$ cat config.mk
export PLATFORM = asap7
export DESIGN_NAME = bcd_conv_sched
export DESIGN_NICKNAME = d
export VERILOG_FILES = /design/src/rtl/bcd_sched_pkg.sv /design/src/rtl/rr_arbiter.sv /design/src/rtl/bcd_conv_sched.sv
export SDC_FILE = /design/constraint.sdc
export NUM_CORES = 1
export LEC_CHECK = 0
export ABC_AREA = 1
export BUFFER_PORTS_ARGS = -buffer_cell BUFx2_ASAP7_75t_R
export CAP_MARGIN = 15
export CORE_MARGIN = 2
export CORE_UTILIZATION = 30
export CORNER = TC
export DETAILED_ROUTE_END_ITERATION = 12
export GPL_TIMING_DRIVEN = 0
export PLACE_DENSITY = 0.65
export SLEW_MARGIN = 20
export SYNTH_ARGS = -nofsm -noshare
export SYNTH_HDL_FRONTEND = slang
export SYNTH_HIERARCHICAL = 1
export SYNTH_MINIMUM_KEEP_SIZE = 0
export SYNTH_SLANG_ARGS = --single-unit
$ cat constraint.sdc
# times in ps, capacitances in fF
create_clock -name clk -period 320 [get_ports clk]
set_input_delay 48 -clock clk [delete_from_list [all_inputs] [get_ports clk]]
set_output_delay 48 -clock clk [all_outputs]
set_load 0.5 [all_outputs]
$ cat src/rtl/bcd_sched_pkg.sv
// Shared types and constants for the BCD conversion scheduler.
// Optional overflow saturation is enabled by defining BCD_SCHED_OVF_EN.
package bcd_sched_pkg;

    typedef enum logic [1:0] {
        IDLE   = 2'd0,
        LAUNCH = 2'd1,
        WAIT   = 2'd2,
        RESP   = 2'd3
    } state_e;

    localparam logic [7:0] BCD_MAX = 8'd99;
    localparam logic [7:0] BCD_SAT = 8'h99;

endpackage

$ cat src/rtl/rr_arbiter.sv
// Combinational round-robin picker: first set request at or after ptr_i,
// wrapping from NUM_REQ-1 back to 0.
module rr_arbiter #(
    parameter  int NUM_REQ = 4,
    localparam int ID_W    = $clog2(NUM_REQ)
) (
    input  logic [NUM_REQ-1:0] req_i,
    input  logic [ID_W-1:0]    ptr_i,
    output logic [NUM_REQ-1:0] gnt_o,
    output logic [ID_W-1:0]    idx_o,
    output logic               vld_o
);

    function automatic int slot(input logic [ID_W-1:0] p, input int k);
        int s;
        s = int'(p) + k;
        return (s >= NUM_REQ) ? s - NUM_REQ : s;
    endfunction

    // Walk offsets from farthest to nearest so the nearest hit wins.
    always_comb begin
        gnt_o = '0;
        idx_o = '0;
        vld_o = 1'b0;
        for (int k = NUM_REQ - 1; k >= 0; k--) begin
            if (req_i[slot(ptr_i, k)]) begin
                gnt_o                 = '0;
                gnt_o[slot(ptr_i, k)] = 1'b1;
                idx_o                 = ID_W'(slot(ptr_i, k));
                vld_o                 = 1'b1;
            end
        end
    end

endmodule

$ cat src/rtl/bcd_conv_sched.sv
// Round-robin scheduler sharing one external binary-to-BCD engine among NUM_REQ requesters.
// Define BCD_SCHED_OVF_EN to add rsp_ovf and saturate results of operands above 99.
module bcd_conv_sched
    import bcd_sched_pkg::*;
#(
    parameter  int NUM_REQ = 4,
    parameter  int ENG_LAT = 10,
    localparam int ID_W    = $clog2(NUM_REQ)
) (
    input  logic                 clk,
    input  logic                 rst_n,
    input  logic [NUM_REQ-1:0]   req_vld,
    input  logic [NUM_REQ*8-1:0] req_data,
    output logic [NUM_REQ-1:0]   req_rdy,
    output logic [7:0]           eng_din,
    output logic                 eng_din_vld,
    input  logic [7:0]           eng_bcd,
    output logic                 rsp_vld,
    input  logic                 rsp_rdy,
    output logic [7:0]           rsp_bcd,
    output logic [ID_W-1:0]      rsp_id,
`ifdef BCD_SCHED_OVF_EN
    output logic                 rsp_ovf,
`endif
    output logic                 busy
);

    localparam int CNT_W = (ENG_LAT > 1) ? $clog2(ENG_LAT) : 1;

    state_e              state_q, state_d;
    logic [NUM_REQ-1:0]  gnt_q, gnt_d;
    logic [ID_W-1:0]     idx_q, idx_d, ptr_q, ptr_d, id_q, id_d;
    logic [CNT_W-1:0]    cnt_q, cnt_d;
    logic [7:0]          din_q, din_d, bcd_q, bcd_d;
`ifdef BCD_SCHED_OVF_EN
    logic                ovf_q, ovf_d;
`endif

    logic [NUM_REQ-1:0]  arb_gnt;
    logic [ID_W-1:0]     arb_idx;
    logic                arb_vld;

    rr_arbiter #(.NUM_REQ(NUM_REQ)) u_arb (
        .req_i (req_vld),
        .ptr_i (ptr_q),
        .gnt_o (arb_gnt),
        .idx_o (arb_idx),
        .vld_o (arb_vld)
    );

    always_comb begin
        state_d     = state_q;
        gnt_d       = gnt_q;
        idx_d       = idx_q;
        ptr_d       = ptr_q;
        cnt_d       = cnt_q;
        din_d       = din_q;
        bcd_d       = bcd_q;
        id_d        = id_q;
`ifdef BCD_SCHED_OVF_EN
        ovf_d       = ovf_q;
`endif
        req_rdy     = '0;
        eng_din_vld = 1'b0;
        case (state_q)
            IDLE: begin
                if (arb_vld) begin
                    gnt_d   = arb_gnt;
                    idx_d   = arb_idx;
                    din_d   = req_data[{arb_idx, 3'b000} +: 8];
                    state_d = LAUNCH;
                end
            end
            LAUNCH: begin
                req_rdy     = gnt_q;
                eng_din_vld = 1'b1;
                ptr_d       = (idx_q == ID_W'(NUM_REQ - 1)) ? '0 : idx_q + 1'b1;
                cnt_d       = '0;
                state_d     = WAIT;
            end
            WAIT: begin
                // Engine output is only trusted once the full latency has elapsed.
                if (cnt_q == CNT_W'(ENG_LAT - 1)) begin
                    cnt_d   = '0;
                    id_d    = idx_q;
                    state_d = RESP;
`ifdef BCD_SCHED_OVF_EN
                    ovf_d   = (din_q > BCD_MAX);
                    bcd_d   = (din_q > BCD_MAX) ? BCD_SAT : eng_bcd;
`else
                    bcd_d   = eng_bcd;
`endif
                end else begin
                    cnt_d = cnt_q + 1'b1;
                end
            end
            RESP: begin
                if (rsp_rdy) state_d = IDLE;
            end
            default: state_d = IDLE;
        endcase
    end

    always_ff @(posedge clk or negedge rst_n) begin
        if (!rst_n) begin
            state_q <= IDLE;
            gnt_q   <= '0;
            idx_q   <= '0;
            ptr_q   <= '0;
            cnt_q   <= '0;
            din_q   <= '0;
            bcd_q   <= '0;
            id_q    <= '0;
`ifdef BCD_SCHED_OVF_EN
            ovf_q   <= 1'b0;
`endif
        end else begin
            state_q <= state_d;
            gnt_q   <= gnt_d;
            idx_q   <= idx_d;
            ptr_q   <= ptr_d;
            cnt_q   <= cnt_d;
            din_q   <= din_d;
            bcd_q   <= bcd_d;
            id_q    <= id_d;
`ifdef BCD_SCHED_OVF_EN
            ovf_q   <= ovf_d;
`endif
        end
    end

    assign eng_din = din_q;
    assign rsp_vld = (state_q == RESP);
    assign rsp_bcd = bcd_q;
    assign rsp_id  = id_q;
    assign busy    = (state_q != IDLE);
`ifdef BCD_SCHED_OVF_EN
    assign rsp_ovf = ovf_q;
`endif

endmodule

==> Yosys cells after proc, flatten, opt, wreduce, memory -nomap -nowiden <==
Cells that the tools add are included.
{ "word_totals": {"regBits": 32, "in_bits": 47, "output_inout_bits": 25, "word_cells": 93} }
{ "op_classes": {"n_addsub": 9, "magnitude_cmp": 12, "n_eq_ne": 8, "n_shift": 1, "n_mux": 45, "reduce_logical": 10} }
{ "op_table": {"columns": ["operator", "count"], "rows": [
  ["32-bit by 1-bit >= comparator with 1-bit output (second input constant)", 4],
  ["32-bit by 4-bit less-than comparator with 1-bit output (second input constant)", 4],
  ["32-bit two-way mux", 4],
  ["32-bit by 4-bit >= comparator with 1-bit output (second input constant)", 2],
  ["32-bit by 4-bit subtractor with 32-bit output (second input constant)", 2],
  ["32-bit by 6-bit indexed part select with 8-bit output", 1],
  ["4-bit two-way mux", 6],
  ["1-bit two-way mux", 17],
  ["2-bit two-way mux", 8],
  ["1-bit binary-select mux with 2-bit select", 4],
  ["1-bit demux with 2-bit select", 4],
  ["2-bit one-hot mux with 4 select lines", 1],
  ["4-bit one-hot mux with 2 select lines", 1],
  ["2-bit by 2-bit adder with 3-bit output (second input constant)", 2],
  ["2-bit == test (second input constant)", 3],
  ["4-bit by 1-bit adder with 4-bit output (second input constant)", 1],
  ["4-bit == test (second input constant)", 1],
  ["1-bit logical AND", 4],
  ["2-bit inequality test (second input constant)", 2],
  ["2-bit AND reduction", 2],
  ["2-bit nonzero test", 2],
  ["2-bit by 3-bit subtractor with 4-bit output (second input constant)", 1],
  ["3-bit by 3-bit subtractor with 4-bit output (second input constant)", 1],
  ["2-bit by 1-bit adder with 3-bit output (second input constant)", 1],
  ["7 further kinds", 7]
]} }

==> Longest topological paths before layout <==
Gate-level depths: netlist of the first run.
{ "logic_depth": {"word_depth": 12, "depth_mapped": 16, "mapped_depth_nobuf": 14} }

==> Modules after synthesis <==
Netlist of the first run, hierarchy kept.
{ "by_module_without_submodules": {"columns": ["module", "n_inst", "cells_per_inst", "area_per_inst_um2", "seq_area_each_um2"], "rows": [
  ["bcd_conv_sched", 1, 218, 29.802, 12.131],
  ["rr_arbiter", 1, 75, 7.567, 0.000]
]} }

==> Worst setup path before layout of the first run <==
Ideal clock, no wire load.
{ "synth_timing": {"path_kind": "register -> register", "from": "register ptr_q[0]", "to": "register din_q[5], in the netlist eng_din[5]", "setup_time_ps": 22.9, "arrival_ps": 337.8, "t_required_ps": 297.1, "path_slack_ps": -40.7, "stages_incl_launch_ff": 17, "n_path_buf": 3, "period_less_slack_ps": 360.7, "cell_sequence": "DFFASRHQNx1 > INVx1 > BUFx6f > NOR2x1 > OAI21x1 > NAND2x2 > INVx2 > AOI21x1 > NAND2x1 > NAND2x2 > BUFx6f > INVx4 > BUFx12f > NOR2x1 > NOR2x1 > OAI21x1 > NAND2x1"} }
{ "synth_via": {"elab_chain_cells": 11, "elab_cells_between_ends": 37, "cone_classes": "add/sub: 7; order compare: 4; shift: 1; mux: 24; reduce/logical: 1"} }
{ "synth_lines": {"columns": ["element", "line_no", "rtl"], "rows": [
  ["start, declared", "bcd_conv_sched.sv:32", "logic [ID_W-1:0] idx_q, idx_d, ptr_q, ptr_d, id_q, id_d;"],
  ["start signal, assigned", "bcd_conv_sched.sv:121", "ptr_q <= ptr_d;"],
  ["parallel branches: the longest is 9 deep, another holds 32-bit by 4-bit subtractor with 32-bit output", null, null],
  ["2-bit two-way mux (*)", "rr_arbiter.sv:26", "if (req_i[slot(ptr_i, k)]) begin"],
  ["named net arb_idx[0]", "bcd_conv_sched.sv:40", "logic [ID_W-1:0] arb_idx;"],
  ["32-bit by 6-bit indexed part select with 8-bit output (*)", "bcd_conv_sched.sv:70", "din_d = req_data[{arb_idx, 3'b000} +: 8];"],
  ["end signal, assigned", "bcd_conv_sched.sv:123", "din_q <= din_d;"],
  ["end, declared", "bcd_conv_sched.sv:34", "logic [7:0] din_q, din_d, bcd_q, bcd_d;"]
]} }
Mark *: on every way through the listed nets, which the timed path passes. The select of a mux whose other input is x is not followed.
A chain may end at the register's enable or synchronous reset.

==> Worst setup path in the final report of the first run <==
{ "layout_timing": {"from": "register ptr_q[0]", "to": "register din_q[4], in the netlist eng_din[4]"} }
The elaborated chain is that of the path after synthesis.

==> impl_metrics.env, run 1 <==
export IMPL_status="finished with violations"
export IMPL_violations="setup timing"
export IMPL_critPathArrivalTime_ps=386
export IMPL_path_cells="INVx2, BUFx4f, AND2x4, OAI21x1, NAND2x2, INVx2, AOI21x1, NAND2x1, NAND2x2, BUFx6f, OAI21x1, NOR2x1, OAI21x1, NAND2x1"
export IMPL_syn2layout_area_growth_pct=33.86
export IMPL_gp_congestion=0.5367
export IMPL_synth_area_per_cell_um2=0.1275
export IMPL_final_max_slew_viol_count=0
export IMPL_clockPowerShare_pct=8.4
export IMPL_ant_nets=0
export IMPL_start_util_pct=31.26
export IMPL_yosysUniqueCellTypes=30
export IMPL_synth_area_leader_cell="DFFASRHQNx1"
export IMPL_crit_start="ptr_q[0]"
export IMPL_regToRegSetupSlack_ps=-29
export IMPL_vias_per_cell=5.567
export IMPL_fillers=612
export IMPL_grt_usage_pct=4.534
export IMPL_num_io_pins=72
export IMPL_tightest_slew_ps=152.4
export IMPL_required_ps=357
export IMPL_endpoint="eng_din[4]"
export IMPL_synth_flop_cell="DFFASRHQNx1"
export IMPL_post_route_period_util_pct=109.0
export IMPL_yosysTopAreaCellShare_pct=32.46
export IMPL_skew_ps=2.871
export IMPL_cp_end_kind="flop"
export IMPL_vias=2789
export IMPL_critical_path_top_delay_family="simple AND/OR/NAND/NOR gates"
export IMPL_r2r_start="ptr_q[0]"
export IMPL_power_density_mw_per_mm2=25050
export IMPL_hold_slack_ps=3.144
export IMPL_placed_area_um2=46.44
export IMPL_slowest_stage="DFFASRHQNx1"
export IMPL_htreeDepth=2
export IMPL_dieHeight_um=15.16
export IMPL_grt_start_max_net_pins=33
export IMPL_synth_cells=293
export IMPL_rr_endpoint="eng_din[4]"
export IMPL_path_class="flop to flop"
export IMPL_layout_setup_ws_ps=-28.82
export IMPL_irDropWorstVdd_mv=8.414
export IMPL_fin_nets=467
export IMPL_cts_hold_buf=0
export IMPL_start_kind="flop"
export IMPL_n_antenna_cell=0
export IMPL_rsz0062_at_grt="true"
export IMPL_synth_area_leaders="DFFASRHQNx1 32%, OAI21x1 15%, NOR2x1 10%"
export IMPL_clock_sinks=32
export IMPL_p_comb_share_pct=73.9
export IMPL_max_slew_margin_pct=52.38
export IMPL_final_min_clock_period_ps=348.8
export IMPL_avgRoutedWirePerCell_um=1.693
export IMPL_synth_area_um2=37.37
export IMPL_ys_async_sr_fraction_pct=100.0
export IMPL_port_buffers=71
export IMPL_yosys_warnings=33
export IMPL_num_rows=40
export IMPL_seqPwrFrac_pct=17.7
export IMPL_path_depth=14
export IMPL_critPathMaxFanout=10
export IMPL_grt_pass1_wl_um=1346
export IMPL_worst_r2r_cell_count=14
export IMPL_critPathMaxStageDelay_ps=69
export IMPL_hold_violations=0
export IMPL_drt_total_wl_um=848
export IMPL_p_int_mw=0.6647
export IMPL_dp_hpwl_um=679.5
export IMPL_hold_path_class="primary input to flop"
export IMPL_pre_cts_ws_ps=-57.55
export IMPL_cts_tree="built"
export IMPL_clock_latency_ps=54
export IMPL_drt_iter0_drc=59
export IMPL_die_w_um=15.16
export IMPL_cp_common_cell="OAI21x1"
export IMPL_stdcell_area_um2=50.02
export IMPL_yosysSeqAreaShare_pct=32.46
export IMPL_cts_root_buf="BUFx4"
export IMPL_grt_pass1_vias=2719
export IMPL_core_area_um2=119.6
export IMPL_grt_overflow_total=0
export IMPL_cts_buffers=5
export IMPL_setup_viol=13
export IMPL_path_buf_inv=4
export IMPL_maxCapViolCount=0
export IMPL_fin_setup_tns_ps=-235.0
export IMPL_die_area_um2=229.8
export IMPL_cts_reportedPaths_clkPinSlew_ps=20
export IMPL_synth_seq_cells=32
export IMPL_cts_buffer_depth=2
export IMPL_leakage_nw=36.68
export IMPL_firstDrtPassIters=4
export IMPL_drive_above_1_share_pct=38.00
export IMPL_fmax_ghz=2.867
export IMPL_drc=0
export IMPL_switchingPower_mw=0.5882
export IMPL_swShare_pct=46.95
## how the worst min path moves through the flow
stage	depth (start not counted)	endpoint	slack [ps]	start
CTS	2	state_q[1]	2	rsp_rdy
finish	2	state_q[1]	3	rsp_rdy
global route	2	state_q[1]	2	rsp_rdy
detailed placement	2	state_q[1]	64	rsp_rdy
floorplan	0	cnt_q[0]	27	rst_n
global placement	2	state_q[1]	63	rsp_rdy
## metrics by stage
stage / total power, mW / util [%] / instances
finish: 1.253 / 41.84 / 501
detailed placement: 1.038 / 38.84 / 475
floorplan: 0.9197 / - / 324
CTS: 1.197 / 40.74 / 495
global route: 1.310 / 41.84 / 501
global placement: 1.031 / 38.84 / 475
## cells in the mapped netlist, types with 2 or more instances
cell type / instances
INVx4: 3
XNOR2x2: 2
BUFx3: 5
INVx1: 40
OR2x2: 3
OR3x1: 4
AND2x4: 2
NOR2x2: 2
DFFASRHQNx1: 32
NOR2x1: 44
NAND3x1: 2
AND2x2: 3
XOR2x2: 2
NAND2x2: 12
OA21x2: 6
AOI21x1: 17
BUFx6f: 6
OAI21x1: 47
INVx2: 5
AO21x1: 11
NAND2x1: 36
## metal layers
layer / up-vias / wire (um) / track usage, %
M7: - / 0 / 0
M6: 0 / 0 / 0
M5: 0 / 68 / 2.393
M4: 53 / 76 / 1.999
M3: 131 / 390 / 8.470
M2: 1473 / 313 / 9.463
M1: 1132 / - / -
## cell type report
| type | instances | area (um^2) | share of cell area, % |
|---|---|---|---|
| Multi-Input combinational cell | 199 | 21.65 | 43.28 |
| Sequential cell | 32 | 12.13 | 24.25 |
| Timing Repair Buffer | 90 | 7.232 | 14.46 |
| Inverter | 49 | 2.464 | 4.926 |
| Tap cell | 80 | 2.333 | 4.663 |
| Buffer | 11 | 1.720 | 3.439 |
| Tie cell | 32 | 1.400 | 2.798 |
| Clock buffer | 8 | 1.094 | 2.186 |
## sequential cells by signal, summed over array words and instances, names as in the netlist
signal,flops
rsp_id,2
cnt_q,4
gnt_q,4
rsp_bcd,8
ptr_q,2
eng_din,8
state_q,2
idx_q,2
## power groups by stage
| stage | Sequential, mW | Clock (mW) | Combinational, mW |
|---|---|---|---|
| 2_1_floorplan | 0.222 | 0 | 0.697 |
| 3_3_place_gp | 0.226 | 0 | 0.805 |
| 3_5_place_dp | 0.226 | 0 | 0.812 |
| 4_1_cts | 0.222 | 0.107 | 0.868 |
| 5_1_grt | 0.225 | 0.110 | 0.974 |
| 6_report | 0.222 | 0.105 | 0.926 |
## timing repair
item	in CTS	in global routing
gates resized for setup	6	13
setup buffers	12	4
pin swaps	8	8
gates cloned	1	2
endpoints found under the setup margin	14	14
## placed cells by master, fill, tap and decap left out, drive strengths merged, types with 3 or more instances in the layout
master / n
OA21: 6
OR3: 4
AND2: 5
TIEHI: 32
OAI21: 47
AO21: 11
AOI21: 17
OR2: 3
NAND3: 3
BUF: 109
INV: 49
NAND2: 48
DFFASRHQN: 32
NOR2: 46
## cell families after synthesis
family / synth area share, %
AND/OR/NAND/NOR: 30.16
AO/OA/AOI/OAI: 24.97
buffers and inverters: 10.57
flip-flops: 32.46
XOR/XNOR: 1.717
other: 0.1171
## worst reg2reg max path, delay by kind of cell (launching register included)
family | cells | stage delay [ps]
compound gates | 4 | 56
buf+inv | 4 | 96
flops | 1 | 69
simple gates | 6 | 111
No activity file was read; power rests on OpenSTA's default activity.
==> inputs of run 2 (changes only) <==
--- a/config.mk
+++ b/config.mk
@@ -8,12 +8,11 @@
 export ABC_AREA = 1
 export BUFFER_PORTS_ARGS = -buffer_cell BUFx2_ASAP7_75t_R
 export CAP_MARGIN = 15
-export CORE_MARGIN = 2
 export CORE_UTILIZATION = 30
 export CORNER = TC
 export DETAILED_ROUTE_END_ITERATION = 12
 export GPL_TIMING_DRIVEN = 0
-export PLACE_DENSITY = 0.65
+export PLACE_DENSITY = 0.63
 export SLEW_MARGIN = 20
 export SYNTH_ARGS = -nofsm -noshare
 export SYNTH_HDL_FRONTEND = slang
==> constraint.sdc (replaced) <==
# times in ps, capacitances in fF
create_clock -name clk -period 443 [get_ports clk]
set_input_delay 66.45 -clock clk [delete_from_list [all_inputs] [get_ports clk]]
set_output_delay 66.45 -clock clk [all_outputs]
set_load 0.5 [all_outputs]
==> run 2 against run 1 <==
- via count shrank 3.4%
- total power shrank 36%
- clock power shrank 39%
- cell area shrank 5.7%
- sequential cell count is the same
- setup slack gained 76 ps
- maximum frequency shrank 12%
- first-iteration DRC count shrank 14%
- register-to-register slack gained 76 ps
- cell count shrank 3.2%
- the run now ends clean
- global-route usage grew 1.0 points
- sequential share of layout area grew 1.5 points
==> impl_metrics.env, run 2 (same netlist as run 1, synthesis figures left out) <==
export IMPL_p_comb_share_pct=72.1
export IMPL_num_io_pins=72
export IMPL_die_w_um=13.16
export IMPL_final_common_cell="BUFx2"
export IMPL_start_kind="flop"
export IMPL_cts_root_buf="BUFx4"
export IMPL_fin_setup_tns_ps=0
export IMPL_swShare_pct=50.45
export IMPL_vias_per_cell=5.553
export IMPL_required_ps=481
export IMPL_core_area_um2=123.1
export IMPL_skew_ps=2.885
export IMPL_cts_hold_buf=0
export IMPL_path_cells="INVx1, BUFx6f, NOR2x1, OAI21x1, NAND2x2, INVx2, AOI21x1, NAND2x1, NAND2x2, BUFx6f, INVx4, BUFx12f, NOR2x1, NOR2x1, OAI21x1, NAND2x1"
export IMPL_fmax_ghz=2.526
export IMPL_cts_tree="built"
export IMPL_htreeDepth=2
export IMPL_leakage_nw=32.50
export IMPL_cts_buffer_depth=2
export IMPL_cp_end_kind="flop"
export IMPL_port_buffers=71
export IMPL_drt_iter0_drc=51
export IMPL_die_area_um2=173.2
export IMPL_firstDrtPassIters=3
export IMPL_path_class="flop to flop"
export IMPL_clock_latency_ps=55
export IMPL_dieHeight_um=13.16
export IMPL_critPathMaxStageDelay_ps=67
export IMPL_setup_viol=0
export IMPL_instances_no_fill=485
export IMPL_slowest_stage="DFFASRHQNx1"
export IMPL_grt_start_max_net_pins=33
export IMPL_seqPwrFrac_pct=19.9
export IMPL_max_slew_margin_pct=55.83
export IMPL_hold_path_class="primary input to flop"
export IMPL_avgRoutedWirePerCell_um=1.546
export IMPL_post_route_period_util_pct=89.38
export IMPL_fin_nets=449
export IMPL_grt_pass1_wl_um=1273
export IMPL_clockPowerShare_pct=8.0
export IMPL_ant_nets=0
export IMPL_dp_hpwl_um=607.8
export IMPL_n_antenna_cell=0
export IMPL_vias=2693
export IMPL_grt_usage_pct=5.577
export IMPL_final_max_slew_viol_count=0
export IMPL_hold_violations=0
export IMPL_cts_setup_buffers=0
export IMPL_drt_total_wl_um=750
export IMPL_grt_overflow_total=0
export IMPL_status="completed"
export IMPL_mostFrequentLayoutCells="71 x BUFx2, 47 x OAI21x1, 44 x NOR2x1"
export IMPL_num_rows=41
export IMPL_regToRegSetupSlack_ps=47
export IMPL_p_int_mw=0.3975
export IMPL_drive_above_1_share_pct=33.25
export IMPL_tightest_slew_ps=141.3
export IMPL_placedCellCount=477
export IMPL_ctsResizeCount=0
export IMPL_critPathArrivalTime_ps=434
export IMPL_syn2layout_area_growth_pct=26.22
export IMPL_fillers=664
export IMPL_cts_buffers=5
export IMPL_rsz0062_at_grt="false"
export IMPL_maxCapViolCount=0
export IMPL_irDropWorstVdd_mv=4.964
export IMPL_power_density_mw_per_mm2=17010
export IMPL_start_util_pct=30.35
export IMPL_clock_sinks=32
export IMPL_final_min_clock_period_ps=396.0
export IMPL_critPathMaxFanout=10
export IMPL_cp_common_cell="NOR2x1"
export IMPL_gp_congestion=0.5545
export IMPL_hold_slack_ps=20.58
export IMPL_grt_pass1_vias=2701
export IMPL_switchingPower_mw=0.4047
export IMPL_drc=0
export IMPL_cts_reportedPaths_clkPinSlew_ps=22
-- run 2: cell count changes in the layout (fill, tap and decap cells not counted), moves of 2 or more --
cell	previous run	this run
BUFx3	17	5
NOR2x1	40	44
NOR2x2	6	2
BUFx12f	4	1
INVx1	38	40
NAND2x1	34	36
NAND2x2	14	12
-- run 2: power by group through the flow --
| stage | Combinational [mW] | Sequential, mW | Clock, mW |
|---|---|---|---|
| after floorplan | 0.499 | 0.160 | 0 |
| after global placement | 0.578 | 0.162 | 0 |
| after detailed placement | 0.584 | 0.163 | 0 |
| after CTS | 0.585 | 0.160 | 0.0659 |
| after global routing | 0.612 | 0.162 | 0.0691 |
| final | 0.578 | 0.160 | 0.0644 |
-- run 2: path summary, 6_finish.rpt --
check	startpoint	to	cells past startpoint
worst min-delay path	rsp_rdy	state_q[1]	2
worst max-delay path	ptr_q[0]	eng_din[5]	16
worst min register to register	idx_q[1]	rsp_id[1]	1
min in group asynchronous	rst_n	rsp_bcd[6]	1
max in group asynchronous	rst_n	gnt_q[3]	1
worst max register to register	ptr_q[0]	eng_din[5]	16
-- run 2: layout make-up --
class | count | area [um^2] | area share, %
Tap cell | 82 | 2.391 | 5.070
Timing Repair Buffer | 71 | 5.176 | 10.97
Tie cell | 32 | 1.400 | 2.968
Clock buffer | 6 | 0.7144 | 1.515
Buffer | 12 | 1.575 | 3.338
Multi-Input combinational cell | 199 | 21.24 | 45.04
Clock inverter | 2 | 0.1604 | 0.3400
Inverter | 49 | 2.377 | 5.039
Sequential cell | 32 | 12.13 | 25.72
-- run 2: per-stage QoR --
stage                     total power [mW]  area [um^2]  worst slack [ps]  util (%)
after global routing                0.8430        47.17             29.27     38.30
after global placement              0.7401        46.29             54.77     37.59
after CTS                           0.8114        47.17             47.79     38.30
after detailed placement            0.7467        46.29             49.84     37.59
after floorplan                     0.6585        38.72             82.27         -
final                               0.8023        47.17             47.05     38.30
-- run 2: worst max-delay path, delay by kind of cell, from the launching register on --
kind,cells,cell delay (ps)
simple gates,7,112
compound gates,3,47
buf+inv,6,144
flops,1,67
-- run 2: metal layers --
| layer | share of wire, % | vias to the layer above | track usage, % | wire length, um |
|---|---|---|---|---|
| M7 | 0 | - | 0 | 0 |
| M6 | 0 | 0 | 0 | 0 |
| M5 | 6.5 | 0 | 2.685 | 49 |
| M4 | 6.1 | 48 | 1.544 | 46 |
| M3 | 47 | 130 | 10.78 | 354 |
| M2 | 40 | 1419 | 12.41 | 299 |
| M1 | - | 1096 | - | - |
